### src/rtl/serial_subtractor_4_bit.sv
// Bit-serial 4-bit subtractor: computes A - B - Bin one bit per clock, LSB first.
// A three-state FSM (IDLE/SHIFT/DONE) sequences capture, shifting and the done strobe.
module serial_subtractor_4_bit (
  input  logic       clk,
  input  logic       rst_n,
  input  logic       start,
  input  logic [3:0] A,
  input  logic [3:0] B,
  input  logic       Bin,
  output logic [3:0] D,
  output logic       Bout,
  output logic       busy,
  output logic       done
);

  typedef enum logic [1:0] {StIdle, StShift, StDone} state_e;

  state_e     state_q, state_d;
  logic [3:0] a_q, a_d;
  logic [3:0] b_q, b_d;
  logic [3:0] res_q, res_d;
  logic [3:0] d_q, d_d;
  logic [1:0] cnt_q, cnt_d;
  logic       br_q, br_d;
  logic       bout_q, bout_d;
  logic       diff_bit;
  logic       br_next;

  // One full-subtractor cell working on the current LSBs.
  always_comb begin
    diff_bit = a_q[0] ^ b_q[0] ^ br_q;
    br_next  = (~a_q[0] & b_q[0]) | (~(a_q[0] ^ b_q[0]) & br_q);
  end

  // State register.
  always_ff @(posedge clk or negedge rst_n) begin
    if (!rst_n) begin
      state_q <= StIdle;
      a_q     <= 4'b0000;
      b_q     <= 4'b0000;
      res_q   <= 4'b0000;
      d_q     <= 4'b0000;
      cnt_q   <= 2'd0;
      br_q    <= 1'b0;
      bout_q  <= 1'b0;
    end else begin
      state_q <= state_d;
      a_q     <= a_d;
      b_q     <= b_d;
      res_q   <= res_d;
      d_q     <= d_d;
      cnt_q   <= cnt_d;
      br_q    <= br_d;
      bout_q  <= bout_d;
    end
  end

  // Next-state and datapath.
  always_comb begin
    state_d = state_q;
    a_d     = a_q;
    b_d     = b_q;
    res_d   = res_q;
    d_d     = d_q;
    cnt_d   = cnt_q;
    br_d    = br_q;
    bout_d  = bout_q;
    unique case (state_q)
      StIdle: begin
        if (start) begin
          a_d     = A;
          b_d     = B;
          br_d    = Bin;
          cnt_d   = 2'd0;
          state_d = StShift;
        end
      end
      StShift: begin
        a_d   = {1'b0, a_q[3:1]};
        b_d   = {1'b0, b_q[3:1]};
        br_d  = br_next;
        res_d = {diff_bit, res_q[3:1]};
        cnt_d = cnt_q + 2'd1;
        // Outputs only update on the final bit so D/Bout stay stable mid-operation.
        if (cnt_q == 2'd3) begin
          d_d     = {diff_bit, res_q[3:1]};
          bout_d  = br_next;
          state_d = StDone;
        end
      end
      StDone: begin
        state_d = StIdle;
      end
      default: begin
        state_d = StIdle;
      end
    endcase
  end

  // Outputs.
  always_comb begin
    busy = (state_q != StIdle);
    done = (state_q == StDone);
    D    = d_q;
    Bout = bout_q;
  end

endmodule

### config.mk
export PLATFORM = asap7
export DESIGN_NAME = serial_subtractor_4_bit
export DESIGN_NICKNAME = d
export VERILOG_FILES = /design/src/rtl/serial_subtractor_4_bit.sv
export SDC_FILE = /design/constraint.sdc
export NUM_CORES = 1
export LEC_CHECK = 0
export ABC_AREA = 1
export BUFFER_PORTS_ARGS = -buffer_cell BUFx2_ASAP7_75t_R
export CAP_MARGIN = 20
export CORE_UTILIZATION = 48
export CORNER = BC
export CTS_CLUSTER_DIAMETER = 50
export CTS_CLUSTER_SIZE = 30
export DETAILED_ROUTE_END_ITERATION = 7
export HOLD_SLACK_MARGIN = 2.0
export MAX_ROUTING_LAYER = M5
export PLACE_DENSITY = 0.76
export SLEW_MARGIN = 15
export SYNTH_ARGS = -nofsm -noshare
export SYNTH_HDL_FRONTEND = slang
export SYNTH_SLANG_ARGS = --single-unit
### constraint.sdc
# times in ps, capacitances in fF
create_clock -name clk -period 180 [get_ports clk]
set_clock_uncertainty 10 [all_clocks]
set_input_delay 45 -clock clk [delete_from_list [all_inputs] [get_ports clk]]
set_output_delay 45 -clock clk [all_outputs]
set_load 10 [all_outputs]
### asap7_excerpts/config.mk
# Some lines of asap7/config.mk
# A value set with ?= is a default, which the design's own settings replace.
export DONT_USE_CELLS          = *x1p*_ASAP7* *xp*_ASAP7*
export DONT_USE_CELLS          += SDF* ICG*
export IO_PLACER_H             ?= M4
export IO_PLACER_V             ?= M5
export MIN_ROUTING_LAYER       ?= M2
export MIN_CLK_ROUTING_LAYER   ?= M4
export MAX_ROUTING_LAYER       ?= M7
### asap7_excerpts/tech.lef
# Some lines of asap7/lef/asap7_tech_1x_201209.lef
LAYER M1
  TYPE ROUTING ;
  DIRECTION VERTICAL ;
  PITCH 0.036 ;
  WIDTH 0.018 ;
END M1
LAYER M2
  TYPE ROUTING ;
  DIRECTION HORIZONTAL ;
  WIDTH 0.018 ;
  PITCH 0.045 0.036 ;
END M2
LAYER M3
  TYPE ROUTING ;
  DIRECTION VERTICAL ;
  PITCH 0.036 ;
  WIDTH 0.018 ;
END M3
LAYER M4
  TYPE ROUTING ;
  DIRECTION HORIZONTAL ;
  PITCH 0.048 ;
  WIDTH 0.024 ;
END M4
LAYER M5
  TYPE ROUTING ;
  DIRECTION VERTICAL ;
  PITCH 0.048 ;
  WIDTH 0.024 ;
END M5
LAYER M6
  TYPE ROUTING ;
  DIRECTION HORIZONTAL ;
  PITCH 0.064 ;
  WIDTH 0.032 ;
END M6
LAYER M7
  TYPE ROUTING ;
  DIRECTION VERTICAL ;
  PITCH 0.064 ;
  WIDTH 0.032 ;
  TYPE ROUTING ;
  DIRECTION VERTICAL ;
END M7
# Some lines of asap7/lef/asap7sc7p5t_28_R_1x_220121a.lef
SITE asap7sc7p5t
  CLASS CORE ;
  SIZE 0.054 BY 0.270 ;
END asap7sc7p5t
### asap7_excerpts/setRC.tcl
# Some lines of asap7/setRC.tcl
# kohm/um and fF/um, for estimates until the routed wires are extracted.
set_layer_rc -layer M2 -resistance 4.62311E-02 -capacitance 1.84542E-01
set_layer_rc -layer M3 -resistance 3.63251E-02 -capacitance 1.53955E-01
set_layer_rc -layer M4 -resistance 2.03083E-02 -capacitance 1.89434E-01
set_layer_rc -layer M5 -resistance 1.93005E-02 -capacitance 1.71593E-01
set_layer_rc -layer M6 -resistance 1.18619E-02 -capacitance 1.76146E-01
set_layer_rc -layer M7 -resistance 1.25311E-02 -capacitance 1.47030E-01
set_wire_rc -signal -resistance 3.23151E-02 -capacitance 1.73323E-01
set_wire_rc -clock -resistance 5.13971E-02 -capacitance 1.44549E-01
### asap7_excerpts/cells.lib
/* Excerpt of the cell library that the flow read, with its values unchanged. It holds, for a
   selection of cell families, the type with the most total area after synthesis of the first run.
   Some cells of the worst setup path after synthesis of the first run are included. Some of that
   path's arcs have their delay table, in full. Units and nominal conditions, the same in each file,
   are given once. Everything else is left out. */
/* asap7/lib/NLDM/asap7sc7p5t_INVBUF_RVT_FF_nldm_220122.lib.gz */
library (asap7sc7p5t_INVBUF_RVT_FF_nldm_211120) {
  delay_model : table_lookup;
  capacitive_load_unit (1,ff);
  leakage_power_unit : "1pW";
  time_unit : "1ps";
  voltage_unit : "1V";
  nom_temperature : 0;
  nom_voltage : 0.77;
  operating_conditions (PVT_0P77V_0C) {
    process : 1;
    temperature : 0;
    voltage : 0.77;
  }
  lu_table_template (delay_template_7x7_x1) {
    variable_1 : input_net_transition;
    variable_2 : total_output_net_capacitance;
  }
  cell (INVx2_ASAP7_75t_R) {
    area : 0.05832;
    pin (Y) {
      direction : output;
      function : "!A";
      max_capacitance : 92.16;
      timing () {
        related_pin : "A";
        timing_sense : negative_unate;
        timing_type : combinational;
        cell_rise (delay_template_7x7_x1) {
          index_1 ("5, 10, 20, 40, 80, 160, 320");
          index_2 ("1.44, 2.88, 5.76, 11.52, 23.04, 46.08, 92.16");
          values ( \
            "4.89116, 6.83512, 10.7036, 18.2808, 33.4802, 63.7118, 124.294", \
            "6.27745, 8.52927, 12.3304, 19.9639, 35.1223, 65.3697, 125.889", \
            "8.25895, 11.2629, 15.8389, 23.4689, 38.5453, 68.7406, 129.233", \
            "10.978, 14.9511, 21.1601, 30.3434, 45.7047, 75.9444, 136.188", \
            "14.7425, 20.1642, 28.4331, 40.8575, 59.4439, 89.9515, 150.031", \
            "20.3441, 27.3995, 38.5863, 55.3843, 80.322, 117.479, 178.268", \
            "28.7247, 38.2065, 52.6754, 75.2637, 109.333, 159.068, 234.122" \
          );
        }
      }
    }
    pin (A) {
      direction : input;
      capacitance : 1.32045;
    }
  }
}
/* asap7/lib/NLDM/asap7sc7p5t_OA_RVT_FF_nldm_211120.lib.gz */
library (asap7sc7p5t_OA_RVT_FF_nldm_211120) {
  cell (OAI21x1_ASAP7_75t_R) {
    area : 0.11664;
    leakage_power () {
      value : 91.5746;
    }
    pin (Y) {
      direction : output;
      function : "(!A1 * !A2) + (!B)";
      max_capacitance : 46.08;
    }
    pin (A1) {
      direction : input;
      capacitance : 1.23921;
    }
    pin (A2) {
      direction : input;
      capacitance : 1.07892;
    }
    pin (B) {
      direction : input;
      capacitance : 1.37889;
    }
  }
}
/* asap7/lib/NLDM/asap7sc7p5t_SIMPLE_RVT_FF_nldm_211120.lib.gz */
library (asap7sc7p5t_SIMPLE_RVT_FF_nldm_250407) {
  lu_table_template (delay_template_7x7) {
    variable_1 : input_net_transition;
    variable_2 : total_output_net_capacitance;
  }
  cell (NAND2x2_ASAP7_75t_R) {
    area : 0.1458;
    cell_leakage_power : 146.047;
    leakage_power () {
      value : 146.047;
    }
    pin (Y) {
      direction : output;
      function : "(!A) + (!B)";
      max_capacitance : 92.16;
    }
    pin (A) {
      direction : input;
      capacitance : 2.09909;
    }
    pin (B) {
      direction : input;
      capacitance : 2.22176;
    }
  }
  cell (NOR2x1_ASAP7_75t_R) {
    area : 0.08748;
    pin (Y) {
      direction : output;
      function : "(!A * !B)";
      max_capacitance : 46.08;
      timing () {
        related_pin : "B";
        timing_sense : negative_unate;
        timing_type : combinational;
        cell_fall (delay_template_7x7) {
          index_1 ("5, 10, 20, 40, 80, 160, 320");
          index_2 ("0.72, 1.44, 2.88, 5.76, 11.52, 23.04, 46.08");
          values ( \
            "5.76459, 7.58798, 11.061, 17.8188, 31.1867, 57.8425, 111.108", \
            "7.09374, 9.07232, 12.5792, 19.3799, 32.7821, 59.4597, 112.744", \
            "8.81029, 11.4265, 15.6103, 22.5113, 35.9617, 62.696, 115.993", \
            "11.1162, 14.5169, 20.0074, 28.5541, 42.3803, 69.1332, 122.453", \
            "14.1667, 18.6409, 25.8586, 37.1815, 54.4579, 82.1005, 135.469", \
            "18.2503, 24.149, 33.5791, 48.4299, 71.3225, 106.142, 161.47", \
            "23.5388, 31.4111, 43.8414, 63.4648, 93.5587, 139.744, 209.659" \
          );
        }
      }
    }
    pin (A) {
      direction : input;
      capacitance : 1.08944;
    }
    pin (B) {
      direction : input;
      capacitance : 1.10419;
    }
  }
  cell (NOR3x1_ASAP7_75t_R) {
    area : 0.16038;
    cell_leakage_power : 48.4867;
    leakage_power () {
      value : 48.4867;
    }
    pin (Y) {
      direction : output;
      function : "(!A * !B * !C)";
      max_capacitance : 46.08;
    }
    pin (A) {
      direction : input;
      capacitance : 1.43523;
    }
    pin (B) {
      direction : input;
      capacitance : 1.39649;
    }
    pin (C) {
      direction : input;
      capacitance : 1.3572;
    }
  }
}
/* asap7/lib/NLDM/asap7sc7p5t_SEQ_RVT_FF_nldm_220123.lib */
library (asap7sc7p5t_SEQ_RVT_FF_nldm_220123) {
  cell (DFFASRHQNx1_ASAP7_75t_R) {
    area : 0.37908;
    leakage_power () {
      value : 190.671;
    }
    pin (QN) {
      direction : output;
      function : "IQN";
      max_capacitance : 46.08;
    }
    pin (CLK) {
      direction : input;
      capacitance : 0.503152;
    }
    pin (D) {
      direction : input;
      capacitance : 0.623429;
    }
    pin (RESETN) {
      direction : input;
      capacitance : 0.802909;
    }
    pin (SETN) {
      direction : input;
      capacitance : 1.16446;
    }
    ff (IQN,IQNN) {
      clear : "!SETN";
      clocked_on : "CLK";
      next_state : "!D";
      preset : "!RESETN";
    }
  }
}
======== Word-level counts from Yosys, hierarchy flattened ========
Index checks and enable logic that the tools add are counted.
operators by class
  reductions and logical operators ........ 6
  mux-type cells .......................... 11
  equality and inequality tests ........... 5
  add/subtract/negate cells ............... 1
  bitwise logic cells ..................... 7
operators with widths
  kind                                                 count
  case mux 4 bit (2 select lines)                      2
  two-way mux 4 bit                                    2
  case mux 2 bit (2 select lines)                      2
  two-way mux 2 bit                                    3
  AND reduction 2 bit                                  3
  equality test 2 bit, second input constant           2
  != test 2 bit, second input constant                 2
  nonzero test 2 bit                                   2
  adder 2 x 1 -> 2 bit, second input constant          1
  bitwise AND 1 bit                                    2
  equality test 2 x 1 -> 1 bit, second input constant  1
  logical NOT 2 bit                                    1
  inverter 1 bit                                       2
  case mux 1 bit (2 select lines)                      1
  XOR 1 bit                                            2
  two-way mux 1 bit                                    1
  bitwise OR 1 bit                                     1
word-level totals
  register bits ........................... 22
  bits of input ports ..................... 12
  output and inout bits ................... 7

======== Longest topological paths before layout ========
Gate-level depths: netlist of the first run.
  depth after elaboration ................. 5
  depth in mapped cells ................... 5
  mapped depth without buffers ............ 5

======== Worst setup path before layout of the first run ========
No wires, ideal clock.
  kind .................................... register -> output
  from .................................... reg state_q[0]
  to ...................................... out done
  arrival ................................. 127.6 ps
  slack ................................... -2.6 ps
  stages on the path, launching flop included .. 4
  cells stage by stage .................... DFFASRHQNx1 BUFx12f INVx2 NOR2x1
on the way
  cells in the longest elaborated chain, start to end .. 1
RTL lines
  item                      RTL line  RTL
  start: declaration        18        state_e state_q, state_d;
  start signal: assignment  38        state_q <= StIdle;
  start signal: assignment  47        state_q <= state_d;
  equality test 2 bit       103       done = (state_q == StDone);
  end: declaration          13        output logic done
No other way between the ends.

======== Final worst setup path of the first run ========
  from .................................... reg state_q[0]
  to ...................................... out busy
on the way
  cells in the longest elaborated chain, start to end .. 1
RTL lines
  item                RTL line  RTL
  nonzero test 2 bit  102       busy = (state_q != StIdle);
  end: declaration    12        output logic busy,
No other way between the ends.

======== Cells and area after synthesis of the first run, for the excerpt's cell types ========
cells by type
  cell type                      count  area of all instances (um2)
  DFFASRHQNx1                    21     7.961
  OAI21x1                        16     1.866
  NOR3x1                         7      1.123
  NAND2x2                        7      1.021
  NOR2x1                         5      0.437
  INVx2                          1      0.058
  types not in the excerpt (16)  63     5.701
  all cells                      120    18.167

======== Slew, load and delay along the worst setup path after synthesis of the first run ========
No wires, ideal clock.
launch
  kind .................................... register -> output
  launch clock arrival .................... 0.0 ps
arc by arc
  cell type    pins       transitions   slew at the input (ps)  fanout  output load (fF)  arc delay (ps)  output arrival (ps)
  DFFASRHQNx1  CLK -> QN  rise -> fall  0.0                     2       4.71              51.3            51.3
  BUFx12f      A -> Y     fall -> fall  35.5                    10      12.83             22.4            73.7
  INVx2        A -> Y     fall -> rise  10.9                    9       9.80              18.0            91.8
  NOR2x1       B -> Y     rise -> fall  30.7                    1       10.00             35.8            127.6
at the end point
  arrival ................................. 127.6 ps
  required time ........................... 125.0 ps
  slack ................................... -2.6 ps

==> metrics.txt, run 1 <==
Die ar.=66.5 um2; Gate power share=61.3%; TritonCTS clock tree=built; Clk Tree Root Cell=BUFx2; Period minus WS final=190 ps; cell with the most instances after synthesis=INVx1; GRT overflow=0; clock sinks=21; maximum vdd drop=12100 uV; Distinct cells, synth=22; f_max=5260 MHz; CP startpoint kind=flop; depth of the worst register-to-register path=7; clock-pin slew on the worst setup and hold paths=28 ps; via/cell ratio=5.24; DR pass1 iterations=2; antenna viol nets, final=0; # port buffers=18; crit share post-route=106%; Routed WL per cell=1.38 um; clock buffer count from CTS=3; CP max stage delay=54 ps; CP arrival=135 ps; Ys Warns=1; Cell Int Power=0.623 mW; Starting Density=50.1%; post-synth top area cell=DFFASRHQNx1; H-tree Lvls=1; top-level I/O count=19; commonest cells in the netlist=INVx1 (23), DFFASRHQNx1 (21), OAI21x1 (16); DRC viols=0; clock power share=9.8%; largest net degree at the start of global routing=22; final wirelength=296 um; Synth top area share=43.8%; vias in the first global route=1100; Post-DP HPWL=231 um; Seq cells post-synth=21; Setup violations, final=2; Rows=22; CP top delay family=flip-flops; PnR worst setup slack=-10.0 ps; CP max stage cell=DFFASRHQNx1; final hold violation count=0; Main synth FF type=DFFASRHQNx1; Placement Setup Slack=0.893 ps; Cells after Synth=120; clk buf depth=2; setup TNS=-16.1 ps; share of cells above drive strength 1=31.6%; status=finished, violations left; LEAKAGE=10.6 nW; crit path kind=reg -> out; Worst Setup End Kind=primary output; Placeable Area=36.2 um2; total track usage=7.79%; worst r2r src=state_q[0]$_DFFE_PN0P_; filler cell count=184; crit path cell chain=AND2x2, INVx2, BUFx6f; max cap viols=0; Die Height=8.15 um; Clock Latency Late Sink=35 ps; first-pass GRT wire length=504 um; async set or reset register ratio after synthesis=100%; Die Wd=8.15 um; Area growth syn-to-layout=26.2%; failing checks=negative setup slack; Critical Path Source=state_q[0]$_DFFE_PN0P_; Max-Slew Margin vs Limit=79.0%; ranking of synthesized cells by area=DFFASRHQNx1 (44%), OAI21x1 (10%), NOR3x1 (6.2%); NetSw=0.573 mW; worst hold path type=in -> async; Max FO, Critical Path=3; sequential area share after synthesis=43.8%; Netlist Area Pre-Place=18.2 um2; Final Instance Area=22.9 um2; pins over their slew limit=0; post-place instance area=21.8 um2; Post-Layout Cell Count=215; Seq pwr share=29.0%; Critical Path Stages=3; placed cells=206; vias=1126; Slew @ Worst Pin=67.1 ps; drt first-iter violations=31; Sw Share=47.9%; GPL Wtd Cong=0.526; Buf/Inv on CP=2; Post-Syn Area per Cell=0.151 um2; Power Total=1.20 mW; Power Dens Cells=52100 nW/um2; Antenna Cells=0; RSZ-0062 raised after global routing=yes; Req. time, crit path=125 ps; fin nets=185
## worst paths after layout
check,to,slack [ps]
setup / recovery,busy,-10
max in group asynchronous,D[1]$_DFFE_PN0P_,139
hold / removal,a_q[0]$_DFFE_PN0P_,4
min in group clk,b_q[3]$_DFFE_PN0P_,7
setup reg to reg,b_q[0]$_DFFE_PN0P_,3
hold reg to reg,D[3]$_DFFE_PN0P_,29
## flip-flops by register name, summed over array words and instances (netlist names)
name,cells
res_q,3
cnt_q,2
state_q,2
a_q,4
D,4
Bout,1
br_q,1
b_q,4
## metal layers
layer  share of wire [%]  vias up  wire length (um)  GRT usage [%]
M4                   5.7       14                17           1.80
M5                   3.4        0                10           1.88
M6                     0        0                 0              -
M1                     -      451                 -              -
M7                     0        -                 0              -
M2                    38      619               113           13.1
M3                    52       42               154           12.4
## layout make-up
cell class / instances / area [um2] / area share [%]
well taps: 44 / 1.28 / 5.59
inverters: 25 / 1.18 / 5.15
flip-flops and latches: 21 / 7.96 / 34.7
tie cells: 21 / 0.919 / 4.01
multi-input cells: 69 / 8.37 / 36.5
clock buffers: 4 / 0.452 / 1.97
repair buffers: 31 / 2.77 / 12.1
## power groups by stage
| stage | sequential, mW | combinational, mW | clock (mW) |
|---|---|---|---|
| floorplan | 0.352 | 0.594 | 0 |
| global placement | 0.357 | 0.669 | 0 |
| detailed placement | 0.360 | 0.678 | 0 |
| CTS | 0.347 | 0.725 | 0.117 |
| global route | 0.352 | 0.760 | 0.122 |
| finish | 0.347 | 0.733 | 0.117 |
## worst register-to-register path, delay by kind of cell (launching register included)
family | cells | stage delay (ps)
DFF | 1 | 53
AOI/OAI and AO/OA | 1 | 22
and+or+nand+nor | 2 | 25
buffers and inverters | 4 | 55
## kinds of logic (layout without fill, tap and decap cells)
logic type,Yosys count,after routing,synth area share (%)
flops,21,21,43.8
simple gates,39,39,26.5
fa+ha+maj,1,1,1.12
compound gates,29,29,18.5
other cells,1,21,0.241
buf+inv,29,60,9.87
## timing repair
| item | in CTS | in global routing |
|---|---|---|
| endpoints found under the setup margin | 7 | 10 |
| setup buffers | 4 | 1 |
| hold endpoints to repair | 0 | 0 |
| hold buffers | 0 | 0 |
| gates resized for setup | 7 | 2 |
| pin swaps | 1 | 1 |
## cell usage in the layout, fill, tap and decap left out
cell         netlist  layout
NAND2x1            6       6
DFFASRHQNx1       21      21
BUFx12             0       1
NOR3x1             7       7
INVx1             23      22
AO21x1             3       3
OAI21x1           16      16
NAND3x1            5       5
NOR2x1             5       5
NAND2x2            7       7
OAI22x1            2       2
TIEHIx1            1      21
AOI21x1            8       8
AND2x2             2       2
INVx2              1       2
AND2x4             1       1
OR2x2              5       5
BUFx6f             2       5
FAx1               1       1
NOR2x2             1       1
INVx5              0       1
BUFx2              0      19
BUFx3              1      10
## through the flow
stage / hold WS (ps) / util, %
final: 4.01 / 63.3
after global routing: 3.80 / 63.3
after CTS: 5.11 / 62.9
after detailed placement: 28.3 / 60.2
after global placement: 27.8 / 60.2
after floorplan: 18.1 / -
No activity file was read; power rests on OpenSTA's default activity.
==> inputs of run 2 (changes only) <==
==> constraint.sdc (replaced) <==
# times in ps, capacitances in fF
create_clock -name clk -period 180 [get_ports clk]
set_clock_uncertainty 10 [all_clocks]
set_input_delay 36 -clock clk [delete_from_list [all_inputs] [get_ports clk]]
set_output_delay 36 -clock clk [all_outputs]
set_load 10 [all_outputs]
==> run 2 against run 1 <==
The flow still finishes with violations (negative setup slack). Clock power fell by 27%. Routed wire length fell by 2.7%. Non-clock buffer count rose by 6. Register-to-register slack improved by 2 ps. Sequential power barely moved. Clock-buffer cell count fell by 1. Design area rose by 2.0%. Fmax rose by 5.1%. Utilization rose by 1.2 points. Largest cell class unchanged.
==> metrics.txt, run 2 (same netlist as run 1, synthesis figures left out) <==
failing checks=negative setup slack; Clock Latency Late Sink=36 ps (about the same); Post-DP HPWL=228 um (-1.1%); final hold violation count=0 (unchanged); via/cell ratio=5.19 (-0.81%); CP max stage cell=DFFASRHQNx1; GR peak layer=M2; maximum vdd drop=11600 uV (-4.0%); PnR worst setup slack=-0.887 ps (+9.14 ps); CP startpoint kind=flop; max cap viols=0 (unchanged); Max-Slew Margin vs Limit=79.3% (+0.27 points); Worst Setup End Kind=primary output; grt M3 use=12.1% (-0.24 points); first-pass GRT wire length=503 um (-0.20%); Period minus WS final=181 ps (-9.14 ps); clock-pin slew on the worst setup and hold paths=29 ps (+2 ps); GR Layer Usage M4=1.67% (-0.12 points); Power Total=1.18 mW (-1.3%); CP arrival=135 ps (about the same); Buf/Inv on CP=2 (unchanged); antenna viol nets, final=0 (unchanged); Die ar.=66.5 um2 (unchanged); vias=1148 (+2.0%); CP top delay family=flip-flops; Slew @ Worst Pin=66.3 ps (-0.855 ps); Placeable Area=36.2 um2 (unchanged); Req. time, crit path=134 ps (+9 ps); crit path kind=reg -> out; Placement Setup Slack=5.38 ps (+4.49 ps); H-tree Lvls=1 (unchanged); LEAKAGE=11.2 nW (+5.1%); GR Layer Usage M2=12.5% (-0.59 points); Routed WL per cell=1.30 um (-5.3%); Die Wd=8.15 um (unchanged); drt first-iter violations=29 (-6.5%); Max FO, Critical Path=3 (unchanged); commonest cells after routing, fill and taps aside=INVx1 (22), BUFx2 (22), DFFASRHQNx1 (21), TIEHIx1 (21), OAI21x1 (16); filler cell count=189 (+2.7%); top-level I/O count=19 (unchanged); Starting Density=50.1% (unchanged); pins over their slew limit=0 (unchanged); crit share post-route=100% (-5.1 points); RSZ-0062 raised after global routing=yes; TritonCTS clock tree=built; GPL Wtd Cong=0.528 (+0.27%); final wirelength=288 um (-2.7%); Antenna Cells=0 (unchanged); total track usage=7.67% (-0.12 points); GRT overflow=0 (unchanged); crit path cell chain=AND2x2, INVx2, BUFx6f; Clk Tree Root Cell=BUFx2; clk buf depth=2 (unchanged); # port buffers=18 (unchanged); f_max=5530 MHz (+5.1%); fin nets=191 (+3.2%); Setup violations, final=1 (-1); DRC viols=0 (unchanged); worst hold path type=in -> async; share of cells above drive strength 1=34.5% (+2.9 points); post-place instance area=21.8 um2 (about the same); Area growth syn-to-layout=28.7%; clock buffer count from CTS=3 (unchanged); Die Height=8.15 um (unchanged); Power Dens Cells=50500 nW/um2 (-3.2%); clock sinks=21 (unchanged); status=finished, violations left; Hold Slack=5.36 ps (+1.35 ps); DR pass1 iterations=2 (unchanged); setup TNS=-0.887 ps (+15.2 ps); Final Instance Area=23.4 um2 (+2.0%); CP max stage delay=54 ps (about the same); vias in the first global route=1157 (+5.2%); largest net degree at the start of global routing=22 (unchanged); Rows=22 (unchanged)
-- run 2: final timing paths --
path / startpoint / end / slack, ps / cells past startpoint
setup / recovery: state_q[1]$_DFFE_PN0P_ / busy / -0.9 / 3
hold / removal: rst_n / Bout$_DFFE_PN0P_ / 5 / 2
setup reg to reg: state_q[1]$_DFFE_PN0P_ / res_q[2]$_DFFE_PN0P_ / 6 / 6
hold reg to reg: D[1]$_DFFE_PN0P_ / D[1]$_DFFE_PN0P_ / 29 / 1
max in group asynchronous: rst_n / state_q[0]$_DFFE_PN0P_ / 139 / 2
min in group clk: B[3] / b_q[3]$_DFFE_PN0P_ / 9 / 4
-- run 2: area by class of cell --
cell class / count / area (um2) / share of cell area (%)
clock buffer: 3 / 0.219 / 0.935
clock inverter: 1 / 0.0875 / 0.374
inverter: 25 / 1.18 / 5.05
multi-input combinational: 69 / 8.43 / 36.0
sequential: 21 / 7.96 / 34.0
tap: 44 / 1.28 / 5.49
tie: 21 / 0.919 / 3.93
timing repair buffer: 37 / 3.31 / 14.2
-- run 2: per-stage QoR --
stage	utilization (%)	instances
2_1_floorplan	-	140
3_3_place_gp	60.3	207
3_5_place_dp	60.3	207
4_1_cts	63.8	219
5_1_grt	64.5	221
6_report	64.5	221
-- run 2: power breakdown --
group,leakage [nW],switching (mW),total [mW],internal (mW)
Combinational,8.63,0.453,0.749,0.296
Clock,0.196,0.0592,0.0858,0.0266
Sequential,2.35,0.0656,0.346,0.280
-- run 2: timing repair --
item	CTS	global route
setup buffers	5	1
endpoints found under the hold margin	23	0
hold buffers	3	0
cloned	0	1
endpoints found under the setup margin	7	9
pin swaps	1	0
gates resized for setup	11	3
-- run 2: routing by layer --
layer	routed length (um)	share of wire, %
M2	107	37
M3	146	51
M4	22	7.6
M5	12	4.2
M6	0	0
M7	0	0
==> inputs of run 3 (changes only) <==
CELL_PAD_IN_SITES_DETAIL_PLACEMENT = 0   (was unset)
CELL_PAD_IN_SITES_GLOBAL_PLACEMENT = 2   (was unset)
CORE_UTILIZATION = 39   (was 48)
PLACE_DENSITY = 0.86   (was 0.76)
==> run 3 against run 2 <==
The run still ends with negative setup slack unresolved. Combinational power down 0.5%. Critical path depth unchanged. Via count up 0.70%. Routed wire length up 3.5%. Flip-flop and latch count unchanged. Largest cell class unchanged. Highest routed layer unchanged. Sequential share of layout area down 0.17 points. Total power down 0.49%. Fmax down 0.71%. Non-clock buffer count up 2. Global-route usage down 1.0 points. Register-to-register slack about the same.
==> metrics.txt, run 3 (same netlist as run 1, synthesis figures left out) <==
via/cell ratio=5.09 (-2.0%); Req. time, crit path=134 ps (about the same); vias in the first global route=1113 (-3.8%); Max-Slew Margin vs Limit=78.4% (-0.90 points); r2r setup slk=5 ps (about the same); Clk Tree Root Cell=BUFx2; CP startpoint kind=flop; Clock Latency Late Sink=35 ps (about the same); status=finished, violations left; final wirelength=298 um (+3.5%); Gate power share=63.4% (about the same); Worst setup endpoint=busy; reg2reg end=b_q[2]$_DFFE_PN0P_; maximum vdd drop=7850 uV (-33%); Antenna Cells=0 (unchanged); clock power share=7.2% (about the same); Rows=24 (+9.1%); CP top delay family=flip-flops; failing checks=negative setup slack; largest net degree at the start of global routing=22 (unchanged); Max FO, Critical Path=4 (+1); Final Instance Area=23.5 um2 (+0.50%); Post-DP HPWL=230 um (+0.88%); Hold Slack=7.04 ps (+1.68 ps); Starting Density=41.5% (-8.6 points); final hold violation count=0 (unchanged); CP arrival=136 ps (about the same); worst hold path type=in -> async; TritonCTS clock tree=built; clock-pin slew on the worst setup and hold paths=27 ps (-2 ps); most common cell after layout, fill and taps aside=BUFx2; Die ar.=77.9 um2 (+17%); Die Wd=8.83 um (+8.3%); M3 routed WL=149 um (+2.1%); PnR worst setup slack=-2.17 ps (-1.29 ps); LEAKAGE=11.0 nW (-1.3%); # port buffers=18 (unchanged); CP max stage cell=DFFASRHQNx1; total track usage=6.66% (-1.0 points); antenna viol nets, final=0 (unchanged); NetSw=0.572 mW (-1.1%); fin nets=193 (+1.0%); Area growth syn-to-layout=29.4%; Critical Path Source=state_q[0]$_DFFE_PN0P_; clk buf depth=2 (unchanged); crit path cell chain=AND2x2, INVx2, BUFx6f; f_max=5490 MHz (-0.71%); Critical Path Stages=3 (unchanged); Die Height=8.83 um (+8.3%); Seq pwr share=29.4% (about the same); crit share post-route=101% (+0.72 points); CP max stage delay=55 ps (about the same); first-pass GRT wire length=505 um (+0.40%); M4 Routed Length=16 um (-27%); vias=1156 (+0.70%); worst r2r src=state_q[0]$_DFFE_PN0P_; Worst Setup End Kind=primary output; clock buffer count from CTS=3 (unchanged); Period minus WS final=182 ps (+1.29 ps); Buf/Inv on CP=2 (unchanged); RSZ-0062 raised after global routing=yes; DR pass1 iterations=2 (unchanged); setup TNS=-2.17 ps (-1.29 ps); Routed WL per cell=1.31 um (+0.74%); top-level I/O count=19 (unchanged); GRT overflow=0 (unchanged); clock sinks=21 (unchanged); post-place instance area=22.1 um2 (+1.1%); DRC viols=0 (unchanged); Placeable Area=43.7 um2 (+21%); crit path kind=reg -> out; GPL Wtd Cong=0.530 (+0.36%); H-tree Lvls=1 (unchanged); depth of the worst register-to-register path=6 (unchanged); pins over their slew limit=0 (unchanged); Sw Share=48.7% (-0.31 points); Cell Int Power=0.603 mW (+0.12%); share of cells above drive strength 1=35.2% (+0.73 points); Power Dens Cells=50000 nW/um2 (-0.98%); commonest cells after routing, fill and taps aside=BUFx2 (23), INVx1 (22), DFFASRHQNx1 (21), TIEHIx1 (21); Slew @ Worst Pin=69.1 ps (+2.89 ps); max cap viols=0 (unchanged); Placement Setup Slack=12.6 ps (+7.18 ps); Setup violations, final=1 (unchanged); drt first-iter violations=17 (-41%); WL M2=116 um (+8.4%)
-- run 3: area by class of cell --
type | count | area [um2]
clock buffers | 4 | 0.292
fillers | 245 | 20.2
inverters | 25 | 1.17
multi-input cells | 69 | 8.43
flip-flops and latches | 21 | 7.96
well taps | 48 | 1.40
tie cells | 21 | 0.919
repair buffers | 39 | 3.34
-- run 3: power by group through the flow --
| stage | clock, mW | sequential [mW] | combinational [mW] |
|---|---|---|---|
| 2_1_floorplan | 0 | 0.352 | 0.593 |
| 3_3_place_gp | 0 | 0.358 | 0.675 |
| 4_1_cts | 0.0866 | 0.346 | 0.733 |
| 3_5_place_dp | 0 | 0.360 | 0.680 |
| 5_1_grt | 0.0899 | 0.352 | 0.777 |
| 6_report | 0.0841 | 0.345 | 0.745 |
-- run 3: what timing repair did --
action | CTS | global route
hold buffers | 3 | 0
resized for setup | 8 | 2
setup buffers | 5 | 2
endpoints found under the hold margin | 23 | 0
setup endpoints to repair | 2 | 2
pin swaps | 1 | 1
-- run 3: layer usage --
metal / GRT usage [%] / vias to the layer above / share of wire [%]
M7: - / - / 0
M6: - / 0 / 0
M5: 2.23 / 0 / 5.0
M3: 10.0 / 40 / 50
M1: - / 467 / -
M2: 11.2 / 632 / 39
M4: 1.54 / 17 / 5.4
-- run 3: stage by stage --
step                total power, mW  util [%]  instances
floorplan                     0.945         -        140
global placement               1.03      50.5        213
detailed placement             1.04      50.5        213
CTS                            1.17      53.1        225
global route                   1.22      53.7        227
finish                         1.17      53.7        227
-- run 3: worst min-delay path by stage --
| stage | from | endpoint | slack, ps | cells after the start |
|---|---|---|---|---|
| global route | rst_n | D[0]$_DFFE_PN0P_ | 7 | 2 |
| CTS | rst_n | b_q[0]$_DFFE_PN0P_ | 9 | 2 |
| detailed placement | D[1]$_DFFE_PN0P_ | D[1]$_DFFE_PN0P_ | 28 | 1 |
| finish | rst_n | b_q[0]$_DFFE_PN0P_ | 7 | 2 |
| floorplan | rst_n | Bout$_DFFE_PN0P_ | 9 | 0 |
| global placement | D[1]$_DFFE_PN0P_ | D[1]$_DFFE_PN0P_ | 28 | 1 |
